This design was run with modified .lib files in place of the original ASAP7 PDK's. Gate delays, capacitances and power were changed (see the excerpt below), so these are not the results of the original ASAP7. The PDK's .lef, .gds and wire RC files are unchanged.

## src/rtl/lutram_test_pkg.sv

```systemverilog
// Shared types and elaboration helpers for the LUTRAM readback scanner.
package lutram_test_pkg;

    typedef enum logic [2:0] {
        ST_IDLE,
        ST_SETTLE,
        ST_CAPTURE,
        ST_SEND,
        ST_DONE
    } state_e;

    localparam int SETTLE_MAX = 15;

    function automatic int words_per_byte(input int data_w);
        return 8 / data_w;
    endfunction

    function automatic bit params_legal(input int addr_w, input int data_w, input int settle);
        int bits;
        if (addr_w < 1 || addr_w > 16) return 1'b0;
        if (!(data_w inside {1, 2, 4, 8})) return 1'b0;
        if (settle < 1 || settle > SETTLE_MAX) return 1'b0;
        bits = (1 << addr_w) * data_w;
        return (bits >= 8) && (bits % 8 == 0);
    endfunction

endpackage

```

## src/rtl/lutram_byte_packer.sv

```systemverilog
// Packs DATA_W-bit words LSB-first into one byte; lower fill slots hold earlier words.
module lutram_byte_packer
    import lutram_test_pkg::*;
#(
    parameter int DATA_W = 1
) (
    input  logic              clk,
    input  logic              rst_n,
    input  logic              clear,
    input  logic              shift_en,
    input  logic [DATA_W-1:0] din,
    output logic [7:0]        byte_q,
    output logic              word_last,
    output logic              full
);
    localparam int WPB = words_per_byte(DATA_W);

    logic [3:0] fill;
    logic [2:0] base;

    assign base      = 3'(int'(fill) * DATA_W);
    assign word_last = (fill == 4'(WPB - 1));
    assign full      = (fill == 4'(WPB));

    always_ff @(posedge clk or negedge rst_n) begin
        if (!rst_n) begin
            byte_q <= '0;
            fill   <= '0;
        end else if (clear) begin
            byte_q <= '0;
            fill   <= '0;
        end else if (shift_en) begin
            byte_q[base +: DATA_W] <= din;
            fill                   <= fill + 4'd1;
        end
    end

endmodule

```

## src/rtl/lutram_readback_scanner.sv

```systemverilog
// Sweeps a LUTRAM, checks each word against EXP_INIT and streams the packed content
// as bytes over a valid/ready handshake, keeping a mismatch count and first bad address.
module lutram_readback_scanner
    import lutram_test_pkg::*;
#(
    parameter int ADDR_W = 5,
    parameter int DATA_W = 1,
    parameter int SETTLE = 1,
    parameter logic [(2**ADDR_W)*DATA_W-1:0] EXP_INIT = '0
) (
    input  logic              clk_i,
    input  logic              rst_ni,
    input  logic              start_i,
    output logic [ADDR_W-1:0] raddr_o,
    input  logic [DATA_W-1:0] rdata_i,
    output logic [7:0]        tx_data_o,
    output logic              tx_valid_o,
    input  logic              tx_ready_i,
    output logic              busy_o,
    output logic              done_o,
    output logic [ADDR_W:0]   mismatch_cnt_o,
    output logic [ADDR_W-1:0] first_err_addr_o
);
    localparam logic [ADDR_W-1:0] LAST_ADDR   = '1;
    localparam logic [ADDR_W:0]   CNT_MAX     = (ADDR_W + 1)'(2**ADDR_W);
    localparam logic [3:0]        SETTLE_LAST = 4'(SETTLE - 1);

    if (!params_legal(ADDR_W, DATA_W, SETTLE)) begin : g_illegal_params
        $error("lutram_readback_scanner: illegal ADDR_W/DATA_W/SETTLE combination");
    end

    state_e            state, state_nxt;
    logic [3:0]        settle_cnt;
    logic              start_ok, handshake, miss;
    logic [DATA_W-1:0] exp_word;
    logic [7:0]        byte_q;
    logic              word_last, full;

    assign start_ok  = start_i && (state == ST_IDLE || state == ST_DONE);
    assign handshake = (state == ST_SEND) && tx_valid_o && tx_ready_i;
    assign exp_word  = EXP_INIT[int'(raddr_o) * DATA_W +: DATA_W];
    assign miss      = (rdata_i != exp_word);

    lutram_byte_packer #(.DATA_W(DATA_W)) u_packer (
        .clk       (clk_i),
        .rst_n     (rst_ni),
        .clear     (start_ok || handshake),
        .shift_en  (state == ST_CAPTURE),
        .din       (rdata_i),
        .byte_q    (byte_q),
        .word_last (word_last),
        .full      (full)
    );

    always_ff @(posedge clk_i or negedge rst_ni) begin
        if (!rst_ni) state <= ST_IDLE;
        else         state <= state_nxt;
    end

    always_comb begin
        state_nxt = state;
        case (state)
            ST_IDLE, ST_DONE: if (start_i) state_nxt = ST_SETTLE;
            ST_SETTLE:        if (settle_cnt == SETTLE_LAST) state_nxt = ST_CAPTURE;
            ST_CAPTURE:       state_nxt = word_last ? ST_SEND : ST_SETTLE;
            ST_SEND:          if (handshake) state_nxt = (raddr_o == LAST_ADDR) ? ST_DONE : ST_SETTLE;
            default:          state_nxt = ST_IDLE;
        endcase
    end

    always_comb begin
        busy_o = 1'b0;
        done_o = 1'b0;
        case (state)
            ST_SETTLE, ST_CAPTURE, ST_SEND: busy_o = 1'b1;
            ST_DONE:                        done_o = 1'b1;
            default: ;
        endcase
    end

    // The byte is presented on the cycle after the packer reports full, then held until accepted.
    always_ff @(posedge clk_i or negedge rst_ni) begin
        if (!rst_ni) begin
            settle_cnt       <= '0;
            raddr_o          <= '0;
            tx_data_o        <= '0;
            tx_valid_o       <= 1'b0;
            mismatch_cnt_o   <= '0;
            first_err_addr_o <= '0;
        end else begin
            settle_cnt <= (state == ST_SETTLE) ? settle_cnt + 4'd1 : 4'd0;
            if (start_ok) begin
                raddr_o          <= '0;
                mismatch_cnt_o   <= '0;
                first_err_addr_o <= '0;
            end
            if (state == ST_CAPTURE) begin
                if (miss) begin
                    if (mismatch_cnt_o == '0) first_err_addr_o <= raddr_o;
                    if (mismatch_cnt_o != CNT_MAX) mismatch_cnt_o <= mismatch_cnt_o + 1'b1;
                end
                if (!word_last) raddr_o <= raddr_o + 1'b1;
            end
            if (state == ST_SEND) begin
                if (full && !tx_valid_o) begin
                    tx_data_o  <= byte_q;
                    tx_valid_o <= 1'b1;
                end else if (handshake) begin
                    tx_valid_o <= 1'b0;
                    if (raddr_o != LAST_ADDR) raddr_o <= raddr_o + 1'b1;
                end
            end
        end
    end

endmodule

```

## config.mk

```make
export PLATFORM = asap7
export DESIGN_NAME = lutram_readback_scanner
export DESIGN_NICKNAME = d
export VERILOG_FILES = /design/src/rtl/lutram_test_pkg.sv /design/src/rtl/lutram_byte_packer.sv /design/src/rtl/lutram_readback_scanner.sv
export SDC_FILE = /design/constraint.sdc
export NUM_CORES = 1
export LEC_CHECK = 0
export ABC_CLOCK_PERIOD_IN_PS = 1390
export BUFFER_PORTS_ARGS = -buffer_cell BUFx4_ASAP7_75t_R
export CORE_MARGIN = 1
export CORE_UTILIZATION = 35
export CORNER = WC
export CTS_BUF_LIST = BUFx2_ASAP7_75t_R
export CTS_CLUSTER_SIZE = 8
export DETAILED_ROUTE_END_ITERATION = 10
export PLACE_DENSITY = 0.62
export SYNTH_ARGS = -nofsm -noshare
export SYNTH_HDL_FRONTEND = slang
export SYNTH_HIERARCHICAL = 1
export SYNTH_MINIMUM_KEEP_SIZE = 0
export SYNTH_SLANG_ARGS = --single-unit
export TNS_END_PERCENT = 50
export WC_NLDM_LIB_FILES = /design/modified/asap7sc7p5t_AO_RVT_SS_nldm_211120.lib /design/modified/asap7sc7p5t_INVBUF_RVT_SS_nldm_220122.lib /design/modified/asap7sc7p5t_OA_RVT_SS_nldm_211120.lib /design/modified/asap7sc7p5t_SIMPLE_RVT_SS_nldm_211120.lib /design/modified/asap7sc7p5t_SEQ_RVT_SS_nldm_220123.lib
```

## constraint.sdc

```tcl
# times in ps, capacitances in fF
create_clock -name clk_i -period 1390 [get_ports clk_i]
set_input_delay 139 -clock clk_i [delete_from_list [all_inputs] [get_ports clk_i]]
set_output_delay 139 -clock clk_i [all_outputs]
set_load 5 [all_outputs]
```

## asap7_excerpts/config.mk

```make
# From asap7/config.mk (excerpt)
# A value set with ?= is a default, which the design's own settings replace.
export DONT_USE_CELLS          = *x1p*_ASAP7* *xp*_ASAP7*
export DONT_USE_CELLS          += SDF* ICG*
export MIN_ROUTING_LAYER       ?= M2
export MIN_CLK_ROUTING_LAYER   ?= M4
export MAX_ROUTING_LAYER       ?= M7
```

## asap7_excerpts/tech.lef

```lef
# From asap7/lef/asap7_tech_1x_201209.lef (excerpt)
LAYER M2
  TYPE ROUTING ;
  DIRECTION HORIZONTAL ;
  WIDTH 0.018 ;
  PITCH 0.045 0.036 ;
END M2
LAYER M3
  TYPE ROUTING ;
  DIRECTION VERTICAL ;
  PITCH 0.036 ;
  WIDTH 0.018 ;
END M3
LAYER M4
  TYPE ROUTING ;
  DIRECTION HORIZONTAL ;
  PITCH 0.048 ;
  WIDTH 0.024 ;
END M4
LAYER M5
  TYPE ROUTING ;
  DIRECTION VERTICAL ;
  PITCH 0.048 ;
  WIDTH 0.024 ;
END M5
LAYER M6
  TYPE ROUTING ;
  DIRECTION HORIZONTAL ;
  PITCH 0.064 ;
  WIDTH 0.032 ;
END M6
LAYER M7
  TYPE ROUTING ;
  DIRECTION VERTICAL ;
  PITCH 0.064 ;
  WIDTH 0.032 ;
  TYPE ROUTING ;
  DIRECTION VERTICAL ;
END M7
# From asap7/lef/asap7sc7p5t_28_R_1x_220121a.lef (excerpt)
SITE asap7sc7p5t
  CLASS CORE ;
  SIZE 0.054 BY 0.270 ;
END asap7sc7p5t
```

## asap7_excerpts/setRC.tcl

```tcl
# From asap7/setRC.tcl (excerpt)
# Resistance in kohm and capacitance in fF, per um of wire. Final timing uses extracted values instead.
set_layer_rc -layer M2 -resistance 4.62311E-02 -capacitance 1.84542E-01
set_layer_rc -layer M3 -resistance 3.63251E-02 -capacitance 1.53955E-01
set_layer_rc -layer M4 -resistance 2.03083E-02 -capacitance 1.89434E-01
set_layer_rc -layer M5 -resistance 1.93005E-02 -capacitance 1.71593E-01
set_layer_rc -layer M6 -resistance 1.18619E-02 -capacitance 1.76146E-01
set_layer_rc -layer M7 -resistance 1.25311E-02 -capacitance 1.47030E-01
set_wire_rc -signal -resistance 3.23151E-02 -capacitance 1.73323E-01
set_wire_rc -clock -resistance 5.13971E-02 -capacitance 1.44549E-01
```

## asap7_excerpts/modified/cells.lib

```liberty
/* modified .lib (not the original values) */
/* Excerpt of the modified library that the flow read. Cells: for some kinds of gate, the type with
   the most total area after synthesis of run 1. It also covers part of the worst setup path after
   synthesis of run 1. Delay tables are given for some arcs of that path, cut to the rows and
   columns near its slews and loads. Where several tables fit an arc's edges, the slowest sets its
   delay; tables that set no delay on this path are left out. Further tables are examples, with
   their first few index points only. All files have the units and conditions of the first. Other
   cells, attributes and tables are omitted. */
/* /design/modified/asap7sc7p5t_AO_RVT_SS_nldm_211120.lib (modified) */
library (asap7sc7p5t_AO_RVT_SS_nldm_211120) {
  delay_model : table_lookup;
  capacitive_load_unit (1,ff);
  leakage_power_unit : "1pW";
  time_unit : "1ps";
  voltage_unit : "1V";
  nom_voltage : 0.63;
  lu_table_template (delay_template_7x7_x1) {
    variable_1 : input_net_transition;
    variable_2 : total_output_net_capacitance;
  }
  cell (AO21x1_ASAP7_75t_R) {
    area : 0.08748;
    leakage_power () {
      value : 2632.69;
    }
    pin (Y) {
      direction : output;
      function : "(A1 * A2) + (B)";
      timing () {
        related_pin : "A1";
        timing_sense : positive_unate;
        timing_type : combinational;
        cell_rise (delay_template_7x7_x1) {
          index_1 ("5, 10");
          index_2 ("0.72, 1.44");
          values ( \
            "35.5691, 43.1379", \
            "37.3893, 44.9626" \
          );
        }
      }
    }
    pin (A1) {
      direction : input;
      capacitance : 0.42704;
    }
    pin (A2) {
      direction : input;
      capacitance : 0.438449;
    }
    pin (B) {
      direction : input;
      capacitance : 0.439187;
    }
  }
}
/* /design/modified/asap7sc7p5t_INVBUF_RVT_SS_nldm_220122.lib (modified) */
library (asap7sc7p5t_INVBUF_RVT_SS_nldm_211120) {
  lu_table_template (delay_template_7x7_x1) {
    variable_1 : input_net_transition;
    variable_2 : total_output_net_capacitance;
  }
  power_lut_template (power_template_7x7_x1) {
    variable_1 : input_transition_time;
    variable_2 : total_output_net_capacitance;
  }
  cell (BUFx2_ASAP7_75t_R) {
    area : 0.0729;
    leakage_power () {
      value : 3526.63;
    }
    pin (Y) {
      direction : output;
      function : "A";
    }
    pin (A) {
      direction : input;
      capacitance : 0.44572;
    }
  }
  cell (BUFx6f_ASAP7_75t_R) {
    area : 0.1458;
    pin (Y) {
      direction : output;
      function : "A";
      timing () {
        related_pin : "A";
        timing_sense : positive_unate;
        timing_type : combinational;
        cell_fall (delay_template_7x7_x1) {
          index_1 ("20, 40");
          index_2 ("2.88, 5.76");
          values ( \
            "35.7222, 39.9187", \
            "44.2541, 48.4793" \
          );
        }
      }
    }
    pin (A) {
      direction : input;
      capacitance : 0.984931;
    }
  }
  cell (INVx1_ASAP7_75t_R) {
    area : 0.04374;
    leakage_power () {
      value : 1131.45;
    }
    pin (Y) {
      direction : output;
      function : "!A";
      timing () {
        related_pin : "A";
        timing_sense : negative_unate;
        timing_type : combinational;
        cell_rise (delay_template_7x7_x1) {
          index_1 ("5, 10");
          index_2 ("0.72, 1.44, 2.88");
          values ( \
            "10.7309, 15.7932, 25.789", \
            "12.6419, 17.7391, 27.7464" \
          );
        }
      }
      internal_power () {
        related_pin : "A";
        rise_power (power_template_7x7_x1) {
          index_1 ("5, 10");
          index_2 ("0.72, 1.44");
          values ( \
            "0.0795791, 0.0808076", \
            "0.0773042, 0.0790553" \
          );
        }
      }
    }
    pin (A) {
      direction : input;
      capacitance : 0.677156;
    }
  }
}
/* /design/modified/asap7sc7p5t_OA_RVT_SS_nldm_211120.lib (modified) */
library (asap7sc7p5t_OA_RVT_SS_nldm_211120) {
  lu_table_template (delay_template_7x7_x1) {
    variable_1 : input_net_transition;
    variable_2 : total_output_net_capacitance;
  }
  power_lut_template (power_template_7x7_x1) {
    variable_1 : input_transition_time;
    variable_2 : total_output_net_capacitance;
  }
  cell (OA21x2_ASAP7_75t_R) {
    area : 0.10206;
    leakage_power () {
      value : 3444.04;
    }
    pin (Y) {
      direction : output;
      function : "(A1 * B) + (A2 * B)";
      internal_power () {
        related_pin : "B";
        when : "(!A1 * A2)";
        rise_power (power_template_7x7_x1) {
          index_1 ("5, 10");
          index_2 ("1.44, 2.88");
          values ( \
            "0.196845, 0.205492", \
            "0.194091, 0.202434" \
          );
        }
      }
    }
    pin (A1) {
      direction : input;
      capacitance : 0.425794;
    }
    pin (A2) {
      direction : input;
      capacitance : 0.450627;
    }
    pin (B) {
      direction : input;
      capacitance : 0.441235;
    }
  }
  cell (OAI21x1_ASAP7_75t_R) {
    area : 0.11664;
    pin (Y) {
      direction : output;
      function : "(!A1 * !A2) + (!B)";
      timing () {
        related_pin : "B";
        timing_sense : negative_unate;
        timing_type : combinational;
        when : "(!A1 * A2)";
        cell_rise (delay_template_7x7_x1) {
          index_1 ("10, 20, 40");
          index_2 ("0.72, 1.44");
          values ( \
            "13.0027, 16.1776", \
            "17.0651, 20.9281", \
            "22.5265, 27.9217" \
          );
        }
      }
    }
    pin (A1) {
      direction : input;
      capacitance : 0.853439;
    }
    pin (A2) {
      direction : input;
      capacitance : 0.725725;
    }
    pin (B) {
      direction : input;
      capacitance : 0.969075;
    }
  }
}
/* /design/modified/asap7sc7p5t_SIMPLE_RVT_SS_nldm_211120.lib (modified) */
library (asap7sc7p5t_SIMPLE_RVT_SS_nldm_211120) {
  lu_table_template (delay_template_7x7_x1) {
    variable_1 : input_net_transition;
    variable_2 : total_output_net_capacitance;
  }
  cell (AND2x2_ASAP7_75t_R) {
    area : 0.08748;
    leakage_power () {
      value : 2936;
    }
    pin (Y) {
      direction : output;
      function : "(A * B)";
      timing () {
        related_pin : "A";
        timing_sense : positive_unate;
        timing_type : combinational;
        cell_rise (delay_template_7x7_x1) {
          index_1 ("5, 10");
          index_2 ("1.44, 2.88");
          values ( \
            "33.148, 39.7945", \
            "34.8184, 41.4616" \
          );
        }
      }
    }
    pin (A) {
      direction : input;
      capacitance : 0.536995;
    }
    pin (B) {
      direction : input;
      capacitance : 0.588466;
    }
  }
  cell (NAND2x1_ASAP7_75t_R) {
    area : 0.08748;
    leakage_power () {
      value : 1805.22;
    }
    pin (Y) {
      direction : output;
      function : "(!A) + (!B)";
      timing () {
        related_pin : "A";
        timing_sense : negative_unate;
        timing_type : combinational;
        cell_rise (delay_template_7x7_x1) {
          index_1 ("5, 10, 20");
          index_2 ("0.72, 1.44");
          values ( \
            "19.927, 26.2456", \
            "22.1158, 28.4886", \
            "26.8253, 33.1595" \
          );
        }
      }
    }
    pin (A) {
      direction : input;
      capacitance : 0.850907;
    }
    pin (B) {
      direction : input;
      capacitance : 0.850488;
    }
  }
  cell (NOR2x1_ASAP7_75t_R) {
    area : 0.08748;
    leakage_power () {
      value : 1636.56;
    }
    pin (Y) {
      direction : output;
      function : "(!A * !B)";
      timing () {
        related_pin : "A";
        timing_sense : negative_unate;
        timing_type : combinational;
        cell_rise (delay_template_7x7_x1) {
          index_1 ("5, 10");
          index_2 ("0.72, 1.44, 2.88");
          values ( \
            "12.2713, 16.3634, 24.4583", \
            "13.7076, 17.83, 25.9582" \
          );
        }
      }
    }
    pin (A) {
      direction : input;
      capacitance : 1.09064;
    }
    pin (B) {
      direction : input;
      capacitance : 1.10856;
    }
  }
  cell (OR2x2_ASAP7_75t_R) {
    area : 0.08748;
    pin (Y) {
      direction : output;
      function : "(A) + (B)";
      timing () {
        related_pin : "B";
        timing_sense : positive_unate;
        timing_type : combinational;
        cell_fall (delay_template_7x7_x1) {
          index_1 ("20, 40, 80");
          index_2 ("1.44, 2.88");
          values ( \
            "66.7272, 75.7302", \
            "77.4623, 86.3941", \
            "94.482, 103.814" \
          );
        }
      }
    }
    pin (A) {
      direction : input;
      capacitance : 0.378427;
    }
    pin (B) {
      direction : input;
      capacitance : 0.389457;
    }
  }
  cell (OR3x1_ASAP7_75t_R) {
    area : 0.08748;
    leakage_power () {
      value : 1321.91;
    }
    pin (Y) {
      direction : output;
      function : "(A) + (B) + (C)";
      timing () {
        related_pin : "B";
        timing_sense : positive_unate;
        timing_type : combinational;
        cell_fall (delay_template_7x7_x1) {
          index_1 ("10, 20");
          index_2 ("0.72, 1.44");
          values ( \
            "74.8503, 84.335", \
            "78.4654, 87.9598" \
          );
        }
      }
      timing () {
        related_pin : "C";
        timing_sense : positive_unate;
        timing_type : combinational;
        cell_fall (delay_template_7x7_x1) {
          index_1 ("40, 80");
          index_2 ("1.44, 2.88");
          values ( \
            "95.4185, 110.894", \
            "105.938, 121.79" \
          );
        }
      }
    }
    pin (A) {
      direction : input;
      capacitance : 0.439343;
    }
    pin (B) {
      direction : input;
      capacitance : 0.408722;
    }
    pin (C) {
      direction : input;
      capacitance : 0.409139;
    }
  }
  cell (OR5x1_ASAP7_75t_R) {
    area : 0.11664;
    pin (Y) {
      direction : output;
      function : "(A) + (B) + (C) + (D) + (E)";
      timing () {
        related_pin : "E";
        timing_sense : positive_unate;
        timing_type : combinational;
        cell_fall (delay_template_7x7_x1) {
          index_1 ("20, 40");
          index_2 ("1.44, 2.88, 5.76");
          values ( \
            "138.967, 158.19, 189.272", \
            "144.264, 163.538, 194.582" \
          );
        }
      }
    }
    pin (A) {
      direction : input;
      capacitance : 0.386446;
    }
    pin (B) {
      direction : input;
      capacitance : 0.347791;
    }
    pin (C) {
      direction : input;
      capacitance : 0.346555;
    }
    pin (D) {
      direction : input;
      capacitance : 0.347579;
    }
    pin (E) {
      direction : input;
      capacitance : 0.377336;
    }
  }
  cell (TIEHIx1_ASAP7_75t_R) {
    area : 0.04374;
    leakage_power () {
      value : 1.32037;
    }
    pin (H) {
      direction : output;
      function : "1";
    }
  }
  cell (XNOR2x2_ASAP7_75t_R) {
    area : 0.16038;
    leakage_power () {
      value : 4099.95;
    }
    pin (Y) {
      direction : output;
      function : "(A * B) + (!A * !B)";
      timing () {
        related_pin : "A";
        timing_sense : positive_unate;
        timing_type : combinational;
        when : "B";
        cell_rise (delay_template_7x7_x1) {
          index_1 ("5, 10, 20");
          index_2 ("1.44, 2.88, 5.76");
          values ( \
            "36.093, 42.754, 54.263", \
            "37.5909, 44.2542, 55.7644", \
            "40.5431, 47.1942, 58.7079" \
          );
        }
      }
    }
    pin (A) {
      direction : input;
      capacitance : 0.811972;
    }
    pin (B) {
      direction : input;
      capacitance : 0.772912;
    }
  }
}
/* /design/modified/asap7sc7p5t_SEQ_RVT_SS_nldm_220123.lib (modified) */
library (asap7sc7p5t_SEQ_RVT_SS_nldm_220123) {
  lu_table_template (delay_template_7x7) {
    variable_1 : input_net_transition;
    variable_2 : total_output_net_capacitance;
  }
  power_lut_template (passive_power_template_7x1) {
    variable_1 : input_transition_time;
  }
  cell (DFFASRHQNx1_ASAP7_75t_R) {
    area : 0.37908;
    leakage_power () {
      value : 4204.61;
    }
    pin (QN) {
      direction : output;
      function : "IQN";
      timing () {
        related_pin : "CLK";
        timing_sense : non_unate;
        timing_type : rising_edge;
        cell_fall (delay_template_7x7) {
          index_1 ("5, 10");
          index_2 ("0.72, 1.44, 2.88");
          values ( \
            "79.5418, 88.8014, 102.855", \
            "81.3556, 90.6361, 104.692" \
          );
        }
      }
    }
    pin (CLK) {
      direction : input;
      capacitance : 0.342846;
      internal_power () {
        when : "(!D * !RESETN * !SETN * !QN)";
        rise_power (passive_power_template_7x1) {
          index_1 ("5, 10, 20");
          values ( \
            "0.278071, 0.276012, 0.27275" \
          );
        }
      }
    }
    pin (D) {
      direction : input;
      capacitance : 0.416971;
    }
    pin (RESETN) {
      direction : input;
      capacitance : 0.55618;
    }
    pin (SETN) {
      direction : input;
      capacitance : 0.810864;
    }
    ff (IQN,IQNN) {
      clear : "!SETN";
      clocked_on : "CLK";
      next_state : "!D";
      preset : "!RESETN";
    }
  }
}
```

The following results are with the modified .lib, not the original.
* The excerpt's cells in the synthesized netlist of run 1 *
cells by type
  cell              count  area of all instances (um^2)
  DFFASRHQNx1       44     16.680
  INVx1             47     2.056
  OA21x2            14     1.429
  OAI21x1           11     1.283
  AO21x1            14     1.225
  NAND2x1           13     1.137
  OR3x1             13     1.137
  AND2x2            12     1.050
  NOR2x1            10     0.875
  BUFx2             11     0.802
  XNOR2x2           3      0.481
  OR5x1             4      0.467
  BUFx6f            3      0.437
  OR2x2             5      0.437
  TIEHIx1           2      0.087
  other types (17)  52     6.007
  all cells         258    35.590

* Worst setup path after synthesis of run 1, arc by arc *
No wires, ideal clock.

launch
  kind = register to register
  clock arrival at the launching flip-flop = 0.0 ps

arc by arc
  cell         arc        edge in and out  input slew (ps)  fanout  output load (fF)  arc delay (ps)
  DFFASRHQNx1  CLK -> QN  rise -> fall     0.0              1       0.98              81.1
  BUFx6f       A -> Y     fall -> fall     38.3             7       4.51              45.9
  OR3x1        B -> Y     fall -> fall     19.3             1       0.38              73.7
  OR5x1        E -> Y     fall -> fall     28.0             4       2.28              152.4
  OR3x1        C -> Y     fall -> fall     73.7             3       1.84              108.6
  OR2x2        B -> Y     fall -> fall     53.3             1       0.97              80.2
  OAI21x1      B -> Y     fall -> rise     29.3             1       0.42              17.7

at the end point
  data arrival time = 559.6 ps
  data required time = 1349.2 ps
  path slack = 789.7 ps

The following results are with the modified .lib, not the original.
==> results of run 1 <==
==> cell families (layout without fill, tap and decap cells) <==
family,count (synthesis),count (layout),share of synthesized area [%]
other cells,2,44,0.246
buf+inv,67,90,11.6
xor+xnor,5,5,2.25
compound gates,51,51,15.0
flops,44,44,46.9
simple gates,89,89,24.0
==> metal layers <==
layer / vias to the layer above / track usage [%]
M1: 915 / -
M5: 0 / 1.82
M2: 1296 / 12.7
M3: 82 / 9.94
M6: 0 / 0
M4: 25 / 1.22
M7: - / 0
==> power breakdown <==
| part | internal (mW) | switching (mW) |
|---|---|---|
| registers | 0.0417 | 0.00966 |
| clock network | 0.00348 | 0.00810 |
| logic | 0.0248 | 0.0250 |
| total | 0.0700 | 0.0428 |
==> area by class of cell <==
class,count,share of cell area (%)
Tap cell,74,5.20
Multi-Input combinational cell,145,35.4
Clock inverter,2,0.281
Timing Repair Buffer,32,7.83
Tie cell,44,4.64
Inverter,50,5.41
Sequential cell,44,40.2
Clock buffer,6,1.05
==> worst max-delay path, delay by kind of cell, from the launching register on <==
family | cells | cell delay [ps]
flip-flops | 1 | 147
AND/OR/NAND/NOR | 3 | 379
AO/OA/AOI/OAI | 1 | 57
buffers and inverters | 2 | 139
==> per-stage QoR <==
step           hold WS, ps  total power, mW  cells  util (%)
2_1_floorplan         90.8           0.0976    300         -
3_3_place_gp          95.6            0.103    389      40.8
3_5_place_dp          96.6            0.103    389      40.8
4_1_cts               70.2            0.114    397      41.4
5_1_grt               69.6            0.118    397      41.4
6_report              69.6            0.113    397      41.4
==> registers in the layout, summed over array words and instances (netlist names) <==
name              count
u_packer/byte_q       8
first_err_addr_o      5
raddr_o               5
u_packer/fill         4
tx_valid_o            1
state                 3
tx_data_o             8
mismatch_cnt_o        6
settle_cnt            4
==> Yosys cell counts (3+ instances only) <==
library cell  count
OR5x1             4
BUFx6f            3
AND2x2           12
INVx1            47
OA21x2           14
AO21x1           14
OR3x1            13
AND4x2            5
OR2x2             5
AND4x1            5
AND3x1           11
OA211x2           5
DFFASRHQNx1      44
BUFx2            11
AND3x2            3
NAND2x1          13
OAI21x1          11
NOR2x1           10
NOR3x1            3
AOI21x1           3
XNOR2x2           3
==> how the worst max path moves through the flow <==
stage,endpoint,depth (start not counted)
global route,u_packer/byte_q[0],6
floorplan,mismatch_cnt_o[5],6
detailed placement,u_packer/byte_q[7],7
finish,u_packer/byte_q[7],6
global placement,u_packer/byte_q[0],7
CTS,u_packer/byte_q[7],6
==> flow_summary.yaml, run 1 <==
routing:
  drt-m2-wl_um: 260
  vias: 2318
  dr_wl_m4_um: 32
  viasPerCell: 5.84
  drc_errors: 0
  wirelength_um: 603
  m3WireLength_um: 287
  drt_first_pass_iters: 2
  ant_nets: 0
  drt_iter0_drc: 31
  wl_per_cell_um: 1.52
  highest_layer: "M5"
place:
  place_congestion: 0.515
  dpl.hpwl_um: 444
  io_buffer_count: 31
  place_area_sq_um: 41.0
  preCtsSetupSlack_ps: 667
final_layout:
  final_cell_mix: "INVx1, DFFASRHQNx1, TIEHIx1"
  fin_area_sq_um: 41.5
  antenna_cells: 0
  layout.nets: 327
  drive_above_1_share_pct: 29.7
  fillers: 540
  multi_input_area_sq_um: 14.7
  final_common_cell: "INVx1"
  area_growth_pct: 16.6
  regArea_sq_um: 16.7
clock_network:
  cts_resized: 0
  cts_sinks: 44
  cts_root_buffer: "BUFx2"
  cts_hold_buf: 0
  clock_latency_ps: 99
  postCtsSetupBuffers: 0
  cts_made_buffers: 5
  clockBufferDepth: 2
  clkSlewWorstSetupHoldPaths_ps: 65
  cts_tree: "done"
  htreeDepth: 2
yosys:
  netlist_area_sq_um: 35.6
  synth_ff_type: "DFFASRHQNx1"
  synthTopCellsByArea: "DFFASRHQNx1, INVx1, OA21x2"
  netlist.top_cell.by_area: "DFFASRHQNx1"
  synth.distinct_cells: 32
  async_reset_ff_share_pct: 100
  synth_seq_cells: 44
  yosysWarnings: 33
  syn_inst: 258
  yosysSeqAreaShare_pct: 46.9
  synth_top_area_share_pct: 46.9
  postSynthAreaPerCell_sq_um: 0.138
sta:
  rsz0062_at_grt: "no"
  hold_viol: 0
  relSlewSlack_pct: 44.3
  setup_viol: 0
  skew_ps: 9.22
  fin_setup_tns_ps: 0
  finalCritPeriodShare_pct: 52.0
  slew_viol_final: 0
  clock.fmax_mhz: 1380
  worstMarginPinSlew_ps: 178
  fin_crit_ps: 723
  worst_slack_ps: 667
die:
  rows: 37
  start_util_pct: 35.5
  die_area_sq_um: 146
  die_h_um: 12.1
  pin_count: 32
  core_area_sq_um: 100
  die_w_um: 12.1
global_route:
  grt_usage_pct: 5.21
  grt_pass1_vias: 2186
  grt_max_degree: 45
  overflow: 0
  grt_first_pass_wirelength_um: 1020
setup_path:
  crit_top_cell: "INVx1"
  crit_start: "state[2]"
  timing_worst_setup_path_type: "reg -> reg"
  slowest_delay_ps: 180
  worstRegToRegCells: 6
  crit_path_end_kind: "flop"
  r2r_end: "u_packer/byte_q[7]"
  reg2reg_slack_ps: 667
  path_max_fanout: 9
  startpoint_type: "flop"
  path_cells: "INVx1 -> OR5x1 -> NAND2x1 -> INVx1 -> AND2x2 -> AO21x2"
  cp.arrival_ps: 821
  cp_slowest_cell: "OR5x1"
  cp.required_ps: 1489
  reg2reg_from: "state[2]"
flow_run:
  maxCapViolations: 0
power_and_ir_drop:
  max-vdd-ir-drop_v: 0.000753
  power_density_mw_per_mm2: 2730
  power.static_leakage_nw: 704
outcome:
  run_status: "finished, final reports clean"
min_path:
  min_path_type: "in -> async"
Note: power is estimated with default switching activity, not from simulation.
==> inputs of run 2 (changes only) <==
Settings changed: ABC_CLOCK_PERIOD_IN_PS 1390 to 690.
Clock period 1390 ps to 690 ps, I/O delays scaled along.
The following results are with the modified .lib, not the original.
==> run 2 against run 1 <==
  * Non-clock buffer count increased by 6
  * Die area unchanged
  * Largest power group is now combinational logic
  * Core utilization increased by 0.51 points
  * Worst hold slack got worse by 40 ps
  * Routed wire length decreased by 1.5%
  * Global-route usage decreased by 0.074 points
  * Clock-buffer cell count unchanged
  * Critical path depth decreased by 1
  * Clock power increased by 97%
  * Clock skew increased by 0.58 ps
  * Design area increased by 1.2%
  * Combinational power increased by 110%
==> flow_summary.yaml, run 2 (same netlist as run 1, synthesis figures left out) <==
final_layout:
  final_common_cell: "INVx1"
  area_growth_pct: 18.1
  antenna_cells: 0
  fillers: 521
  final_cell_mix: "INVx1, DFFASRHQNx1, TIEHIx1"
  drive_above_1_share_pct: 30.7
  layout.nets: 333
  top_regs: "tx_data_o (8), u_packer/byte_q (8), mismatch_cnt_o (6)"
  fin_area_sq_um: 42.0
global_route:
  grt_first_pass_wirelength_um: 1000
  overflow: 0
  grt_max_degree: 45
  grt_usage_pct: 5.14
  grt_pass1_vias: 2259
routing:
  highest_layer: "M5"
  wl_per_cell_um: 1.47
  viasPerCell: 5.90
  drt_first_pass_iters: 2
  drc_errors: 0
  ant_nets: 0
  m3WireLength_um: 284
  dr_wl_m4_um: 41
  vias: 2379
  drt_iter0_drc: 57
  drt-m2-wl_um: 244
  wirelength_um: 594
place:
  place_area_sq_um: 41.4
  dpl.hpwl_um: 449
  place_congestion: 0.558
  io_buffer_count: 31
die:
  core_area_sq_um: 100
  die_h_um: 12.1
  start_util_pct: 35.5
  rows: 37
  die_area_sq_um: 146
  die_w_um: 12.1
  pin_count: 32
sta:
  fin_crit_ps: 614
  setup_viol: 0
  relSlewSlack_pct: 44.0
  finalCritPeriodShare_pct: 88.9
  clock.fmax_mhz: 1630
  rsz0062_at_grt: "no"
  skew_ps: 9.80
  hold_viol: 0
  worstMarginPinSlew_ps: 179
  slew_viol_final: 0
  fin_setup_tns_ps: 0
setup_path:
  crit_path_end_kind: "flop"
  cp.arrival_ps: 685
  startpoint_type: "flop"
  path_max_fanout: 5
  reg2reg_slack_ps: 76
  timing_worst_setup_path_type: "reg -> reg"
  cp.required_ps: 762
clock_network:
  clockBufferDepth: 2
  clock_latency_ps: 98
  cts_made_buffers: 5
  htreeDepth: 2
  cts_root_buffer: "BUFx2"
  cts_tree: "done"
  cts_sinks: 44
  clkSlewWorstSetupHoldPaths_ps: 61
power_and_ir_drop:
  max-vdd-ir-drop_v: 0.00149
  intPower_uw: 143
  switching_share_pct: 37.4
  combPwrFrac_pct: 46.1
  p_seq_share_pct: 44.0
  power_density_mw_per_mm2: 5470
  power.static_leakage_nw: 724
  p_switching_uw: 86.0
  p_clk_share_pct: 9.9
flow_run:
  maxCapViolations: 0
outcome:
  run_status: "finished, final reports clean"
min_path:
  min_path_type: "in -> reg"
## run 2: layout make-up
class	count	area [sq um]	share of cell area, %
sequential	44	16.7	39.7
multi-input combinational	145	14.7	35.0
timing repair buffer	38	3.76	8.95
inverter	50	2.25	5.34
tap	74	2.16	5.14
tie	44	1.92	4.58
clock buffer	6	0.437	1.04
clock inverter	2	0.117	0.278
## run 2: critical path, cell delays in order (launching register included)
cell         delay, ps
DFFASRHQNx1        128
OR3x1               90
OR5x1              156
OR3x1              113
OR2x2               83
OAI21x1             18
## run 2: stage by stage
stage | cells | setup WS [ps] | hold WS, ps | util, % | power [mW]
after floorplan | 300 | 89.7 | 41.0 | - | 0.196
after global placement | 394 | 87.4 | 101 | 41.3 | 0.208
after detailed placement | 394 | 78.8 | 101 | 41.3 | 0.209
after CTS | 403 | 74.4 | 25.4 | 41.9 | 0.231
after global routing | 403 | 55.5 | 20.3 | 41.9 | 0.239
final | 403 | 76.4 | 29.6 | 41.9 | 0.230
## run 2: worst paths after layout
check | start | end | cells past startpoint
setup / recovery | mismatch_cnt_o[1] | mismatch_cnt_o[5] | 5
hold / removal | start_i | state[2] | 4
setup reg to reg | mismatch_cnt_o[1] | mismatch_cnt_o[5] | 5
hold reg to reg | raddr_o[0] | first_err_addr_o[0] | 1
max in group asynchronous | rst_ni | tx_data_o[7] | 2
min in group asynchronous | rst_ni | first_err_addr_o[3] | 2
## run 2: power groups by stage
stage               combinational, mW  clock (mW)  sequential, mW
finish                          0.106      0.0228           0.101
detailed placement              0.106           0           0.103
floorplan                      0.0995           0          0.0965
global placement                0.105           0           0.103
CTS                             0.106      0.0238           0.101
global route                    0.111      0.0257           0.103
## run 2: timing repair
action,CTS,global route
hold buffers,1,0
resized for setup,0,0
endpoints found under the hold margin,9,0
setup buffers,0,0
## run 2: per-layer routing
layer,up-vias,track usage (%)
M2,1321,12.0
M6,0,0
M5,0,1.87
M4,24,1.43
M7,-,0
M1,927,-
M3,107,9.96
==> inputs of run 3 (changes only) <==
Settings changed: CORE_UTILIZATION 35 to 50, PLACE_DENSITY 0.62 to 0.8.
The following results are with the modified .lib, not the original.
==> run 3 against run 2 <==
  * Critical endpoint is now u_packer/byte_q[7]
  * Via count decreased by 0.38%
  * Design area decreased by 0.69%
  * Clock-buffer cell count decreased by 1
  * Global-route usage increased by 1.8 points
  * Largest cell class unchanged
  * Sequential cell count unchanged
  * Maximum frequency about the same
==> flow_summary.yaml, run 3 (same netlist as run 1, synthesis figures left out) <==
routing:
  drt-m2-wl_um: 221
  ant_nets: 0
  wirelength_um: 567
  vias: 2370
  drt_first_pass_iters: 3
  drt_iter0_drc: 72
  viasPerCell: 6.08
  dr_wl_m4_um: 55
  m3WireLength_um: 271
  drc_errors: 0
  wl_per_cell_um: 1.45
die:
  die_w_um: 10.4
  start_util_pct: 52.5
  pin_count: 32
  die_h_um: 10.4
  rows: 30
  die_area_sq_um: 109
  core_area_sq_um: 67.8
global_route:
  grt_max_degree: 45
  grt_first_pass_wirelength_um: 992
  overflow: 0
  grt_usage_pct: 6.90
  grt_pass1_vias: 2240
clock_network:
  cts_root_buffer: "BUFx2"
  clkSlewWorstSetupHoldPaths_ps: 73
  cts_tree: "done"
  htreeDepth: 2
  cts_resized: 0
  postCtsSetupBuffers: 0
  cts_made_buffers: 5
  cts_sinks: 44
  clockBufferDepth: 2
  clock_latency_ps: 100
  cts_hold_buf: 1
place:
  place_area_sq_um: 41.1
  dpl.hpwl_um: 437
  place_congestion: 0.545
  io_buffer_count: 31
  post-place-cells: 381
sta:
  fin_crit_ps: 614
  slew_viol_final: 0
  finalCritPeriodShare_pct: 89.0
  relSlewSlack_pct: 51.1
  setup_viol: 0
  clock.fmax_mhz: 1630
  fin_setup_tns_ps: 0
  worstMarginPinSlew_ps: 156
  skew_ps: 11.3
  hold_viol: 0
  whs_ps: 20.6
  rsz0062_at_grt: "no"
setup_path:
  cp.required_ps: 790
  path_max_fanout: 9
  path_cells: "OR5x1 -> NAND2x1 -> INVx1 -> AND2x2 -> AO21x2"
  cp_slowest_cell: "OR5x1"
  slowest_delay_ps: 198
  crit_path_end_kind: "flop"
  timing_worst_setup_path_type: "reg -> reg"
  startpoint_type: "flop"
  cp.arrival_ps: 715
final_layout:
  fin_area_sq_um: 41.7
  antenna_cells: 0
  layout.nets: 334
  final_common_cell: "INVx1"
  multi_input_area_sq_um: 14.7
  final_cell_mix: "INVx1, DFFASRHQNx1, TIEHIx1"
  final_cells: 390
  regArea_sq_um: 16.7
  area_growth_pct: 17.2
  drive_above_1_share_pct: 31.2
  fillers: 363
  top_regs: "tx_data_o (8), u_packer/byte_q (8), mismatch_cnt_o (6)"
outcome:
  run_status: "finished, final reports clean"
power_and_ir_drop:
  power_density_mw_per_mm2: 5560
  max-vdd-ir-drop_v: 0.00152
  power.static_leakage_nw: 730
flow_run:
  maxCapViolations: 0
min_path:
  min_path_type: "in -> reg"
-- run 3: final timing paths --
check	startpoint	end	slack, ps	cells past startpoint
setup / recovery	state[0]	u_packer/byte_q[7]	76	5
hold / removal	start_i	state[2]	21	4
setup reg to reg	state[0]	u_packer/byte_q[7]	76	5
hold reg to reg	mismatch_cnt_o[5]	mismatch_cnt_o[5]	97	1
max in group asynchronous	rst_ni	settle_cnt[3]	616	2
min in group asynchronous	rst_ni	u_packer/fill[3]	22	2
-- run 3: per-stage QoR --
step	setup slack, ps	total power, mW	utilization (%)
floorplan	89.7	0.196	-
global placement	86.3	0.208	60.6
detailed placement	82.2	0.210	60.6
CTS	75.6	0.232	61.5
global route	56.7	0.241	61.5
finish	75.9	0.232	61.5
-- run 3: final cells by class --
type / count / area share (%)
Tie cell: 44 / 4.61
Timing Repair Buffer: 39 / 9.22
Clock inverter: 3 / 0.524
Inverter: 50 / 5.38
Clock buffer: 5 / 0.874
Sequential cell: 44 / 40.0
Tap cell: 60 / 4.19
Multi-Input combinational cell: 145 / 35.2
-- run 3: power breakdown --
group | internal, mW | switching, mW | total, mW
logic | 0.0523 | 0.0538 | 0.107
registers | 0.0840 | 0.0171 | 0.101
clock network | 0.00673 | 0.0172 | 0.0239
total | 0.143 | 0.0881 | 0.232
-- run 3: critical path, delay by kind of cell, from the launching register on --
family,cells,cell delay [ps]
buffers and inverters,1,69
AOI/OAI and AO/OA,1,56
and+or+nand+nor,3,347
DFF,1,143
-- run 3: routing by layer --
metal	share of wire (%)	vias up	GRT usage, %
M1	-	929	-
M2	39	1291	16.0
M3	48	130	13.6
M4	9.7	20	2.00
M5	3.4	0	2.23
M6	0	0	0
M7	0	-	0
